<file path="src/rtl/jam_rr_scheduler.sv">
// Jam-mode round-robin green scheduler.
// Grants green to one jammed road at a time, holds it for a minimum time
// before honouring rotation, and inserts an all-red clearance between
// two different green roads.
module jam_rr_scheduler #(
  parameter int  N_ROADS   = 4,
  parameter int  MIN_GREEN = 8,
  parameter int  CLEAR_CYC = 2,
  localparam int RW        = (N_ROADS > 2) ? $clog2(N_ROADS) : 1
) (
  input  logic               clk,
  input  logic               rst_n,
  input  logic               jam_op_en,
  input  logic [N_ROADS-1:0] jam_sensor,
  input  logic               jam_start,
  input  logic               jam_rotation,
  output logic [N_ROADS-1:0] allow_jam,
  output logic [RW-1:0]      current_road,
  output logic               clearing,
  output logic               rotate_ack
);

  typedef enum logic [1:0] {
    S_IDLE  = 2'd0,
    S_GREEN = 2'd1,
    S_CLEAR = 2'd2
  } state_e;

  localparam logic [7:0]         MG       = 8'(MIN_GREEN);
  localparam logic [7:0]         CLR_LAST = (CLEAR_CYC > 0) ? 8'(CLEAR_CYC - 1) : 8'd0;
  localparam logic [N_ROADS-1:0] ONE      = {{(N_ROADS-1){1'b0}}, 1'b1};

  // One-hot decode of a road index.
  function automatic logic [N_ROADS-1:0] onehot(input logic [RW-1:0] idx);
    return ONE << idx;
  endfunction

  // Sensor bit at an integer position.
  function automatic logic sensor_at(input logic [N_ROADS-1:0] s, input int idx);
    return |(s & (ONE << idx));
  endfunction

  // Lowest-index jammed road; MSB of the result is the valid flag.
  function automatic logic [RW:0] pick_lowest(input logic [N_ROADS-1:0] s);
    logic [RW:0] r;
    r = {1'b0, {RW{1'b0}}};
    for (int i = N_ROADS - 1; i >= 0; i--) begin
      r = sensor_at(s, i) ? {1'b1, RW'(i)} : r;
    end
    return r;
  endfunction

  // First jammed road after cur, wrapping around and ending on cur itself.
  function automatic logic [RW:0] pick_next(input logic [N_ROADS-1:0] s,
                                            input logic [RW-1:0]      cur);
    logic [RW:0] r;
    int          idx;
    r = {1'b0, {RW{1'b0}}};
    for (int k = N_ROADS; k >= 1; k--) begin
      idx = (int'(cur) + k) % N_ROADS;
      r   = sensor_at(s, idx) ? {1'b1, RW'(idx)} : r;
    end
    return r;
  endfunction

  state_e             state_q, state_d;
  logic [RW-1:0]      cur_q, cur_d;
  logic [7:0]         gcnt_q, gcnt_d;
  logic [7:0]         ccnt_q, ccnt_d;
  logic [RW-1:0]      tgt_q, tgt_d;
  logic               tnone_q, tnone_d;
  logic               ack_q, ack_d;
  logic [N_ROADS-1:0] allow_q, allow_d;
  logic               clearing_q, clearing_d;

  logic [RW:0]        low_s;
  logic [RW:0]        next_s;
  logic [RW:0]        req_s;
  logic               have_req_s;
  logic [RW-1:0]      new_tgt_s;
  logic               new_none_s;

  // Next-state and next-output decision for the scheduler FSM.
  always_comb begin
    state_d    = state_q;
    cur_d      = cur_q;
    gcnt_d     = gcnt_q;
    ccnt_d     = ccnt_q;
    tgt_d      = tgt_q;
    tnone_d    = tnone_q;
    ack_d      = 1'b0;
    low_s      = pick_lowest(jam_sensor);
    next_s     = pick_next(jam_sensor, cur_q);
    req_s      = {1'b0, {RW{1'b0}}};
    have_req_s = 1'b0;
    new_tgt_s  = tgt_q;
    new_none_s = tnone_q;

    if (!jam_op_en) begin
      state_d = S_IDLE;
      cur_d   = {RW{1'b0}};
      gcnt_d  = 8'd0;
      ccnt_d  = 8'd0;
      tgt_d   = {RW{1'b0}};
      tnone_d = 1'b1;
    end else begin
      case (state_q)
        S_IDLE: begin
          if (jam_start && low_s[RW]) begin
            state_d = S_GREEN;
            cur_d   = low_s[RW-1:0];
            gcnt_d  = 8'd0;
          end else begin
            state_d = S_IDLE;
          end
        end

        S_GREEN: begin
          gcnt_d = (gcnt_q != MG) ? gcnt_q + 8'd1 : MG;
          // Start outranks rotation; rotation only counts once the minimum green has elapsed.
          if (jam_start) begin
            have_req_s = 1'b1;
            req_s      = low_s;
          end else if (jam_rotation && (gcnt_q == MG)) begin
            have_req_s = 1'b1;
            req_s      = next_s;
            ack_d      = 1'b1;
          end else begin
            have_req_s = 1'b0;
          end

          if (have_req_s) begin
            if (!req_s[RW]) begin
              if (CLEAR_CYC == 0) begin
                state_d = S_IDLE;
                gcnt_d  = 8'd0;
              end else begin
                state_d = S_CLEAR;
                ccnt_d  = 8'd0;
                tgt_d   = {RW{1'b0}};
                tnone_d = 1'b1;
              end
            end else if (req_s[RW-1:0] == cur_q) begin
              gcnt_d = 8'd0;
            end else if (CLEAR_CYC == 0) begin
              cur_d  = req_s[RW-1:0];
              gcnt_d = 8'd0;
            end else begin
              state_d = S_CLEAR;
              ccnt_d  = 8'd0;
              tgt_d   = req_s[RW-1:0];
              tnone_d = 1'b0;
            end
          end else begin
            state_d = S_GREEN;
          end
        end

        S_CLEAR: begin
          // Only a start request may retarget; the clearance count keeps running.
          if (jam_start) begin
            new_tgt_s  = low_s[RW-1:0];
            new_none_s = ~low_s[RW];
          end else begin
            new_tgt_s  = tgt_q;
            new_none_s = tnone_q;
          end
          tgt_d   = new_tgt_s;
          tnone_d = new_none_s;

          if (ccnt_q == CLR_LAST) begin
            ccnt_d  = 8'd0;
            tnone_d = 1'b1;
            if (new_none_s) begin
              state_d = S_IDLE;
            end else begin
              state_d = S_GREEN;
              cur_d   = new_tgt_s;
              gcnt_d  = 8'd0;
            end
          end else begin
            ccnt_d = ccnt_q + 8'd1;
          end
        end

        default: begin
          state_d = S_IDLE;
          cur_d   = {RW{1'b0}};
          gcnt_d  = 8'd0;
          ccnt_d  = 8'd0;
          tnone_d = 1'b1;
        end
      endcase
    end

    allow_d    = (state_d == S_GREEN) ? onehot(cur_d) : {N_ROADS{1'b0}};
    clearing_d = (state_d == S_CLEAR);
  end

  // State and registered outputs with synchronous active-low reset.
  always_ff @(posedge clk) begin
    if (!rst_n) begin
      state_q    <= S_IDLE;
      cur_q      <= {RW{1'b0}};
      gcnt_q     <= 8'd0;
      ccnt_q     <= 8'd0;
      tgt_q      <= {RW{1'b0}};
      tnone_q    <= 1'b1;
      ack_q      <= 1'b0;
      allow_q    <= {N_ROADS{1'b0}};
      clearing_q <= 1'b0;
    end else begin
      state_q    <= state_d;
      cur_q      <= cur_d;
      gcnt_q     <= gcnt_d;
      ccnt_q     <= ccnt_d;
      tgt_q      <= tgt_d;
      tnone_q    <= tnone_d;
      ack_q      <= ack_d;
      allow_q    <= allow_d;
      clearing_q <= clearing_d;
    end
  end

  assign allow_jam    = allow_q;
  assign current_road = cur_q;
  assign clearing     = clearing_q;
  assign rotate_ack   = ack_q;

endmodule
</file>
<file path="config.mk">
export PLATFORM = ihp-sg13g2
export DESIGN_NAME = jam_rr_scheduler
export DESIGN_NICKNAME = d
export VERILOG_FILES = /design/src/rtl/jam_rr_scheduler.sv
export SDC_FILE = /design/constraint.sdc
export NUM_CORES = 1
export LEC_CHECK = 0
export BUFFER_PORTS_ARGS = -buffer_cell sg13g2_buf_4
export CORE_UTILIZATION = 34
export CTS_CLUSTER_SIZE = 6
export DETAILED_ROUTE_END_ITERATION = 8
export MAX_ROUTING_LAYER = Metal4
export PLACE_DENSITY = 0.57
export SLEW_MARGIN = 25
export SYNTH_ARGS = -nofsm -noshare
export SYNTH_HDL_FRONTEND = slang
export SYNTH_SLANG_ARGS = --single-unit
</file>
<file path="constraint.sdc">
create_clock -name clk -period 2.69 [get_ports clk]
set_clock_uncertainty 0.15 [all_clocks]
set_input_delay 0.269 -clock clk [delete_from_list [all_inputs] [get_ports clk]]
set_output_delay 0.269 -clock clk [all_outputs]
set_load 0.01 [all_outputs]
</file>
==> flow_summary.html, run 1 <==
<table>
<tr><th>Metric</th><th>Value</th></tr>
<tr><th colspan="2">Timing</th></tr>
<tr><td>Setup total negative slack</td><td>0 ns</td></tr>
<tr><td>Max-fanout violation count</td><td>0</td></tr>
<tr><td>Max transition margin</td><td>82.51%</td></tr>
<tr><td>Pin slew with the least headroom to its limit</td><td>0.4385 ns</td></tr>
<tr><td>FMAX</td><td>just under 500 MHz</td></tr>
<tr><td>Setup slack after layout</td><td>0.6122 ns</td></tr>
<tr><td>Part of the cycle the worst path needs</td><td>between 70% and 80%</td></tr>
<tr><td>Final Hold Viols</td><td>0</td></tr>
<tr><td>Setup-failing EPs final</td><td>0</td></tr>
<tr><td>Total count of max-transition violations in the final report</td><td>0</td></tr>
<tr><td>Setup repair after global routing missed its margin</td><td>false</td></tr>
<tr><td>Post-layout min period</td><td>between 2 and 2.5 ns</td></tr>
<tr><th colspan="2">Floorplanning</th></tr>
<tr><td>Overall die height</td><td>approximately 140 um</td></tr>
<tr><td>Standard-cell row count</td><td>26</td></tr>
<tr><td>Die Area</td><td>around 0.018 mm2</td></tr>
<tr><td>Area of the core</td><td>between 0.009 and 0.01 mm2</td></tr>
<tr><td>Number of tap cells inserted</td><td>0</td></tr>
<tr><td>Die width</td><td>roughly 140 um</td></tr>
<tr><td>Initial cell density of the core</td><td>approximately a third</td></tr>
<tr><td>Number of ports placed on the die boundary</td><td>17</td></tr>
<tr><th colspan="2">Critical path</th></tr>
<tr><td>Cell with the largest stage delay on the worst path</td><td>o21ai_1</td></tr>
<tr><td>Reg-to-reg slack, setup</td><td>approximately 0.6 ns</td></tr>
<tr><td>List of cells traversed by the critical path</td><td>nor4_2 -&gt; nand4_1 -&gt; nor4_2 -&gt; or3_2 -&gt; a221oi_1 -&gt; o21ai_1 -&gt; mux2_1</td></tr>
<tr><td>R2r endpoint</td><td>tnone_q</td></tr>
<tr><td>Critical path launch point type</td><td>flop</td></tr>
<tr><td>Startpoint of the lowest-slack register-to-register path</td><td>gcnt_q[5]</td></tr>
<tr><td>Type of the setup path with the least slack</td><td>reg -&gt; reg</td></tr>
<tr><td>Most used cell, CP</td><td>nor4_2</td></tr>
<tr><td>First element of the critical path</td><td>gcnt_q[5]</td></tr>
<tr><td>Largest fanout on the critical path</td><td>8</td></tr>
<tr><td>Worst reg-to-reg path cell count</td><td>7</td></tr>
<tr><td>Critical Path RT</td><td>between 2 and 3 ns</td></tr>
<tr><td>Signal arrival time at the worst endpoint</td><td>around 2 ns</td></tr>
<tr><td>Slowest Stage Delay on Critical Path</td><td>~0.39 ns</td></tr>
<tr><td>Worst setup EP type</td><td>flop</td></tr>
<tr><th colspan="2">Clock network</th></tr>
<tr><td>Clock sink count</td><td>28</td></tr>
<tr><td>Maximum buffer depth of the clock tree</td><td>2</td></tr>
<tr><td>Clock tree from TritonCTS</td><td>built</td></tr>
<tr><td>Post-CTS setup buffer count</td><td>0</td></tr>
<tr><td>Post-cts hold buffer count</td><td>0</td></tr>
<tr><td>Post-CTS resize count</td><td>0</td></tr>
<tr><td>Register clock-pin slew on the reported worst setup and hold paths</td><td>0.05 ns</td></tr>
<tr><td>Total number of H-tree levels</td><td>2</td></tr>
<tr><td>Later-pin clock latency in the skew report</td><td>0.20 ns</td></tr>
<tr><td>Root cell of the clock tree</td><td>buf_4</td></tr>
<tr><td>Number of buffers inserted during clock tree synthesis</td><td>5</td></tr>
<tr><th colspan="2">Logic synthesis</th></tr>
<tr><td>Cell Area, Synth</td><td>0.003455 mm2</td></tr>
<tr><td>Number of synthesis warnings</td><td>1</td></tr>
<tr><td>Synth Flop Type</td><td>dfrbpq_1</td></tr>
<tr><td>Cell type with the largest total area after synthesis</td><td>dfrbpq_1</td></tr>
<tr><td>Area fraction of the dominant cell type after synthesis</td><td>39.71%</td></tr>
<tr><td>Sequential-to-total area share from yosys stat</td><td>39.71%</td></tr>
<tr><td>Largest cells by area after synthesis</td><td>dfrbpq_1 40%, o21ai_1 5.8%, a221oi_1 5.5%, nand3_1 4.7%, a21oi_1 4.5%</td></tr>
<tr><td>Mean cell area of the mapped netlist</td><td>14.39 um2</td></tr>
<tr><td>Flops &amp; latches, synth</td><td>28</td></tr>
<tr><td>Number of instances in the synthesized netlist</td><td>240</td></tr>
<tr><td>Netlist cell types</td><td>32</td></tr>
<tr><th colspan="2">Global routing</th></tr>
<tr><td>Final global-route overflow total</td><td>0</td></tr>
<tr><td>Global-route wire length before repair</td><td>approximately 11 mm</td></tr>
<tr><td>Via count of the first global-routing pass</td><td>approximately 1,800</td></tr>
<tr><td>Pin count of the biggest net entering global routing</td><td>9</td></tr>
<tr><td>Global router's overall resource usage</td><td>under 10%</td></tr>
<tr><td>Antenna violations before repair</td><td>0</td></tr>
<tr><th colspan="2">Layout</th></tr>
<tr><td>Layout area overhead</td><td>14.23%</td></tr>
<tr><td>Filler instances</td><td>between 600 and 700</td></tr>
<tr><td>Final Net Count</td><td>300</td></tr>
<tr><td>Flip-flop and latch area</td><td>between 0.001 and 0.0015 mm2</td></tr>
<tr><td>Ratio of cells with drive above 1 in the final layout</td><td>under 10%</td></tr>
<tr><td>Antenna fix cells</td><td>0</td></tr>
<tr><td>Area taken by multi-input logic gates</td><td>approximately 0.0019 mm2</td></tr>
<tr><th colspan="2">Placement</th></tr>
<tr><td>Routability Congestion</td><td>just under 0.6</td></tr>
<tr><td>Port Buffers</td><td>16</td></tr>
<tr><td>Placement-stage worst setup slack</td><td>around 0.65 ns</td></tr>
<tr><td>Estimated wirelength of the detail-placed design</td><td>between 5 and 6 mm</td></tr>
<tr><th colspan="2">Power</th></tr>
<tr><td>Sum of internal, switching and leakage power</td><td>about 800 uW</td></tr>
<tr><td>Static leakage</td><td>roughly 0.38 uW</td></tr>
<tr><td>Maximum VDD drop</td><td>about 1.5 mV</td></tr>
<tr><td>Power Density</td><td>roughly 200 mW/mm2</td></tr>
<tr><th colspan="2">Job</th></tr>
<tr><td>Total of max-cap violations</td><td>0</td></tr>
<tr><th colspan="2">Drt</th></tr>
<tr><td>Routed Antenna Nets</td><td>0</td></tr>
<tr><td>Average routed wire per standard cell</td><td>about 22 um</td></tr>
<tr><td>Routed Metal2 length</td><td>around 3.6 mm</td></tr>
<tr><td>Uppermost layer routed</td><td>Metal4</td></tr>
<tr><td>Metal4 wirelength from detailed routing</td><td>between 100 and 150 um</td></tr>
<tr><td>DRT Pass-1 Iters</td><td>4</td></tr>
<tr><td>Number of vias per cell after detailed routing</td><td>6.166</td></tr>
<tr><td>DRC violation count after routing</td><td>0</td></tr>
<tr><td>Number of DRC markers after the initial detailed-route iteration</td><td>between 100 and 150</td></tr>
<tr><td>Aggregate routed wire length</td><td>around 6.4 mm</td></tr>
<tr><td>Length of routed Metal3 wiring</td><td>between 2 and 3 mm</td></tr>
<tr><td>Via count</td><td>1,782</td></tr>
<tr><th colspan="2">Run status</th></tr>
<tr><td>Outcome</td><td>complete, no violations</td></tr>
<tr><th colspan="2">Worst hold path</th></tr>
<tr><td>Launch instance of the worst min-delay path</td><td>rst_n</td></tr>
<tr><td>Count of cells along the worst hold path</td><td>3</td></tr>
<tr><td>Endpoint of the worst hold-timing path</td><td>tgt_q[0]</td></tr>
<tr><td>Worst hold path type</td><td>in -&gt; reg</td></tr>
</table>
## report_power, final
group          switching [uW]  total, uW  internal (uW)
sequential               2.00        564            562
combinational            41.4       67.0           25.5
clock                    88.0        157           68.9
## logic make-up (layout without fill, tap and decap cells)
family,Yosys count,count (layout),synth area share [%]
other cells,1,28,0.2101
xor+xnor,1,1,0.4202
simple gates,123,123,34.14
flops,28,28,39.71
buf+inv,21,43,4.307
compound gates,63,63,19.64
mux,3,3,1.576
## cell type report
cell class                      count  area share [%]
Clock buffer                        5           1.839
Timing Repair Buffer               26           7.724
Multi-Input combinational cell    190           48.83
Sequential cell                    28           34.76
Inverter                           12           1.701
Tie cell                           28           5.149
## sequential cells by signal, summed over array words and instances, names as in the netlist
register	flops
allow_jam	4
tnone_q	1
state_q	2
current_road	2
tgt_q	2
gcnt_q	8
rotate_ack	1
ccnt_q	8
## Yosys cell counts, types with 6 or more instances
| cell type | count |
|---|---|
| o21ai_1 | 22 |
| nand3_1 | 18 |
| nand2_1 | 19 |
| dfrbpq_1 | 28 |
| and2_1 | 9 |
| a21o_1 | 9 |
| inv_1 | 11 |
| a21oi_1 | 17 |
| nand2b_1 | 15 |
| a221oi_1 | 13 |
| nor2_1 | 14 |
| buf_1 | 6 |
| nor2b_1 | 12 |
## cells in the final DEF (no fill, tap or decap)
| master | n |
|---|---|
| or4_1 | 4 |
| nand2_1 | 19 |
| inv_2 | 1 |
| mux2_1 | 3 |
| and3_1 | 3 |
| buf_4 | 21 |
| tiehi | 28 |
| or3_1 | 2 |
| o21ai_1 | 22 |
| nor3_1 | 5 |
| nand4_1 | 5 |
| nor2b_1 | 12 |
| a22oi_1 | 2 |
| or4_2 | 1 |
| nor2_1 | 14 |
| xnor2_1 | 1 |
| or3_2 | 1 |
| dfrbpq_1 | 28 |
| a21o_1 | 9 |
| nand3b_1 | 4 |
| nand2b_1 | 15 |
| or2_1 | 5 |
| nor4_1 | 2 |
| buf_1 | 10 |
| and4_1 | 1 |
| and2_1 | 9 |
| inv_1 | 11 |
| nand3_1 | 18 |
| a21oi_1 | 17 |
| a221oi_1 | 13 |
| nor4_2 | 3 |
## critical path, delay by kind of cell, from the launching register on
family	cells	cell delay [ns]
and+or+nand+nor	4	0.87
AOI/OAI and AO/OA	2	0.48
muxes	1	0.24
DFF	1	0.23
## routing by layer
metal	global-route usage [%]	vias up
Metal1	-	959
Metal5	-	-
Metal4	0	0
Metal3	7.961	41
Metal2	12.84	782
## worst max-delay path by stage
| stage | cells past startpoint | slack (ns) | end |
|---|---|---|---|
| after detailed placement | 7 | 0.65 | tnone_q |
| after global placement | 7 | 0.70 | tnone_q |
| final | 7 | 0.61 | tnone_q |
| after floorplan | 9 | 0.95 | tnone_q |
| after CTS | 7 | 0.61 | tnone_q |
| after global routing | 8 | 0.47 | ccnt_q[3] |
## stage by stage
step	util (%)	cells	instance area [um2]	hold slack [ns]
6_report	40.03	289	3946	0.1854
3_3_place_gp	39.29	284	3874	0.1846
2_1_floorplan	-	267	3651	0.1571
3_5_place_dp	39.29	284	3874	0.1855
5_1_grt	40.03	289	3946	0.1831
4_1_cts	40.03	289	3946	0.1845
Note: power is estimated with default switching activity, not from simulation.
==> inputs of run 2 (changes only) <==
- PLACE_DENSITY: 0.57 -> 0.58
- clock period: 2.69 -> 1.83 ns (I/O delays scaled with it)
==> run 2 against run 1 <==
Compared with the run above:
- final area is 4.8% higher
- global-route usage grew 0.10 points
- worst hold slack worse by 0.068 ns
- via count grew 2.6%
- critical endpoint is now ccnt_q[5]
- first-iteration DRC count fell by 31%
- die area is the same
==> flow_summary.html, run 2 (same netlist as run 1, synthesis figures left out) <==
<table>
<tr><th>Metric</th><th>Value</th></tr>
<tr><th colspan="2">Clock network</th></tr>
<tr><td>Total number of H-tree levels</td><td>2</td></tr>
<tr><td>Root cell of the clock tree</td><td>buf_4</td></tr>
<tr><td>Later-pin clock latency in the skew report</td><td>about 0.20 ns</td></tr>
<tr><td>Number of buffers inserted during clock tree synthesis</td><td>5</td></tr>
<tr><td>Clock sink count</td><td>28</td></tr>
<tr><td>Register clock-pin slew on the reported worst setup and hold paths</td><td>approximately 0.050 ns</td></tr>
<tr><td>Maximum buffer depth of the clock tree</td><td>2</td></tr>
<tr><td>Clock tree from TritonCTS</td><td>built</td></tr>
<tr><th colspan="2">Drt</th></tr>
<tr><td>Number of vias per cell after detailed routing</td><td>roughly 5.9</td></tr>
<tr><td>Via count</td><td>approximately 1,800</td></tr>
<tr><td>Number of DRC markers after the initial detailed-route iteration</td><td>between 80 and 90</td></tr>
<tr><td>DRC violation count after routing</td><td>0</td></tr>
<tr><td>Average routed wire per standard cell</td><td>21.39 um</td></tr>
<tr><td>Aggregate routed wire length</td><td>approximately 6.7 mm</td></tr>
<tr><td>Routed Antenna Nets</td><td>0</td></tr>
<tr><td>DRT Pass-1 Iters</td><td>4</td></tr>
<tr><th colspan="2">Critical path</th></tr>
<tr><td>R2r endpoint</td><td>ccnt_q[5]</td></tr>
<tr><td>Top cell family by delay on the critical path</td><td>compound AO/OA/AOI/OAI gates</td></tr>
<tr><td>First element of the critical path</td><td>gcnt_q[5]</td></tr>
<tr><td>Worst setup EP type</td><td>flop</td></tr>
<tr><td>Type of the setup path with the least slack</td><td>reg -&gt; reg</td></tr>
<tr><td>List of cells traversed by the critical path</td><td>nor4_2 -&gt; nand4_1 -&gt; a21oi_1 -&gt; o21ai_1 -&gt; a221oi_1 -&gt; buf_4 -&gt; o21ai_1 -&gt; buf_2 -&gt; a21oi_1</td></tr>
<tr><td>Critical Path Sink</td><td>ccnt_q[5]</td></tr>
<tr><td>Critical path launch point type</td><td>flop</td></tr>
<tr><td>Startpoint of the lowest-slack register-to-register path</td><td>gcnt_q[5]</td></tr>
<tr><td>Largest fanout on the critical path</td><td>8</td></tr>
<tr><td>Worst reg-to-reg path cell count</td><td>9</td></tr>
<tr><td>Cell with the largest stage delay on the worst path</td><td>nand4_1</td></tr>
<tr><td>Signal arrival time at the worst endpoint</td><td>roughly 1.6 ns</td></tr>
<tr><td>Worst Path Buf+Inv</td><td>2</td></tr>
<tr><td>Reg-to-reg slack, setup</td><td>0.13 ns</td></tr>
<tr><td>Slowest Stage Delay on Critical Path</td><td>0.22 ns</td></tr>
<tr><td>Critical Path RT</td><td>1.75 ns</td></tr>
<tr><td>WP depth</td><td>9</td></tr>
<tr><th colspan="2">Run status</th></tr>
<tr><td>Outcome</td><td>complete, no violations</td></tr>
<tr><th colspan="2">Power</th></tr>
<tr><td>Maximum VDD drop</td><td>approximately 2.7 mV</td></tr>
<tr><td>Net load switching power</td><td>~190 uW</td></tr>
<tr><td>Part of the power in combinational logic</td><td>slightly above 9%</td></tr>
<tr><td>Power Density</td><td>~280 mW/mm2</td></tr>
<tr><td>Clock power share</td><td>around a fifth</td></tr>
<tr><td>Internal power of the cells</td><td>approximately 970 uW</td></tr>
<tr><td>Static leakage</td><td>0.3671 uW</td></tr>
<tr><td>Flop pwr share</td><td>71.4%</td></tr>
<tr><td>Fraction of power spent switching nets</td><td>~16%</td></tr>
<tr><th colspan="2">Global routing</th></tr>
<tr><td>Global router's overall resource usage</td><td>approximately 7.1%</td></tr>
<tr><td>Final global-route overflow total</td><td>0</td></tr>
<tr><td>Antenna violations before repair</td><td>0</td></tr>
<tr><td>Pin count of the biggest net entering global routing</td><td>9</td></tr>
<tr><td>Global-route wire length before repair</td><td>10.88 mm</td></tr>
<tr><td>Via count of the first global-routing pass</td><td>approximately 1,800</td></tr>
<tr><th colspan="2">Floorplanning</th></tr>
<tr><td>Die width</td><td>approximately 140 um</td></tr>
<tr><td>Standard-cell row count</td><td>26</td></tr>
<tr><td>Number of tap cells inserted</td><td>0</td></tr>
<tr><td>Overall die height</td><td>around 140 um</td></tr>
<tr><td>Die Area</td><td>between 0.015 and 0.02 mm2</td></tr>
<tr><td>Number of ports placed on the die boundary</td><td>17</td></tr>
<tr><td>Area of the core</td><td>between 0.009 and 0.01 mm2</td></tr>
<tr><td>Initial cell density of the core</td><td>between 30% and 40%</td></tr>
<tr><th colspan="2">Layout</th></tr>
<tr><td>Layout area overhead</td><td>19.70%</td></tr>
<tr><td>Antenna fix cells</td><td>0</td></tr>
<tr><td>Ratio of cells with drive above 1 in the final layout</td><td>between 10% and 20%</td></tr>
<tr><td>Leading cell type in the layout, fill and taps excluded</td><td>buf_1</td></tr>
<tr><td>Final Net Count</td><td>between 300 and 400</td></tr>
<tr><td>Filler instances</td><td>~650</td></tr>
<tr><td>Commonest cells after routing, fill and taps aside</td><td>29 x buf_1, 28 x tiehi, 26 x dfrbpq_1</td></tr>
<tr><td>Core occupancy in the finished layout</td><td>41.94%</td></tr>
<tr><th colspan="2">Timing</th></tr>
<tr><td>Final Hold Viols</td><td>0</td></tr>
<tr><td>Total count of max-transition violations in the final report</td><td>0</td></tr>
<tr><td>Setup repair after global routing missed its margin</td><td>true</td></tr>
<tr><td>Post-layout min period</td><td>about 1.7 ns</td></tr>
<tr><td>Max-fanout violation count</td><td>0</td></tr>
<tr><td>FMAX</td><td>around 600 MHz</td></tr>
<tr><td>Setup-failing EPs final</td><td>0</td></tr>
<tr><td>Pin slew with the least headroom to its limit</td><td>between 0.3 and 0.4 ns</td></tr>
<tr><td>Max transition margin</td><td>between 80% and 90%</td></tr>
<tr><td>Part of the cycle the worst path needs</td><td>between 90 and 100%</td></tr>
<tr><td>Setup total negative slack</td><td>0 ns</td></tr>
<tr><th colspan="2">Worst hold path</th></tr>
<tr><td>Worst hold path type</td><td>in -&gt; reg</td></tr>
<tr><td>Count of cells along the worst hold path</td><td>4</td></tr>
<tr><th colspan="2">Placement</th></tr>
<tr><td>Routability Congestion</td><td>approximately 0.58</td></tr>
<tr><td>Port Buffers</td><td>16</td></tr>
<tr><td>Estimated wirelength of the detail-placed design</td><td>5.278 mm</td></tr>
<tr><th colspan="2">Job</th></tr>
<tr><td>Total of max-cap violations</td><td>0</td></tr>
</table>
## run 2: worst min-delay path by stage
stage                         start      endpoint
after CTS                 jam_op_en  allow_jam[1]
after global routing      jam_op_en  allow_jam[1]
after floorplan           gcnt_q[3]     gcnt_q[3]
after global placement    gcnt_q[4]     gcnt_q[4]
final                     jam_op_en  allow_jam[1]
after detailed placement  gcnt_q[4]     gcnt_q[4]
## run 2: stage by stage
stage | hold WS (ns) | area, um2 | setup WS, ns | total power (uW) | std cells
3_5_place_dp | 0.1917 | 4006 | 0.04961 | 943.8 | 300
4_1_cts | 0.1108 | 4079 | 0.004986 | 1171 | 305
5_1_grt | 0.1263 | 4135 | -0.04059 | 1204 | 311
3_3_place_gp | 0.1803 | 4006 | 0.06077 | 943.7 | 300
6_report | 0.1173 | 4135 | 0.1290 | 1163 | 311
2_1_floorplan | 0.1571 | 3651 | 0.09356 | 905.4 | 267
## run 2: area by class of cell
type / instances / area (um2) / area share, %
sequential: 28 / 1375 / 33.26
clock buffer: 5 / 72.58 / 1.755
inverter: 12 / 67.13 / 1.624
multi-input combinational: 190 / 1936 / 46.82
timing repair buffer: 48 / 480.8 / 11.63
tie: 28 / 203.2 / 4.914
## run 2: routing by layer
layer / global-route usage (%) / up-vias / wire [um]
Metal1: - / 1007 / -
Metal2: 12.94 / 813 / 3781
Metal3: 8.137 / 9 / 2842
Metal4: 0 / 0 / 27
Metal5: - / - / 0
## run 2: repair_timing
item | CTS | global route
gates resized for setup | 0 | 4
setup endpoints to repair | 0 | 24
setup buffers | 0 | 6
hold buffers | 0 | 0
## run 2: worst reg2reg max path: stages, from the launching register on
cell	delay (ns)
dfrbpq_2	0.19
nor4_2	0.18
nand4_1	0.22
a21oi_1	0.12
o21ai_1	0.10
a221oi_1	0.20
buf_4	0.17
o21ai_1	0.06
buf_2	0.11
a21oi_1	0.08
## run 2: power groups by stage
stage	Sequential, uW	Clock [uW]	Combinational (uW)
after floorplan	840	0	65.2
after global placement	841	0	102
after detailed placement	841	0	103
after CTS	828	240	103
after global routing	828	258	118
final	830	226	107
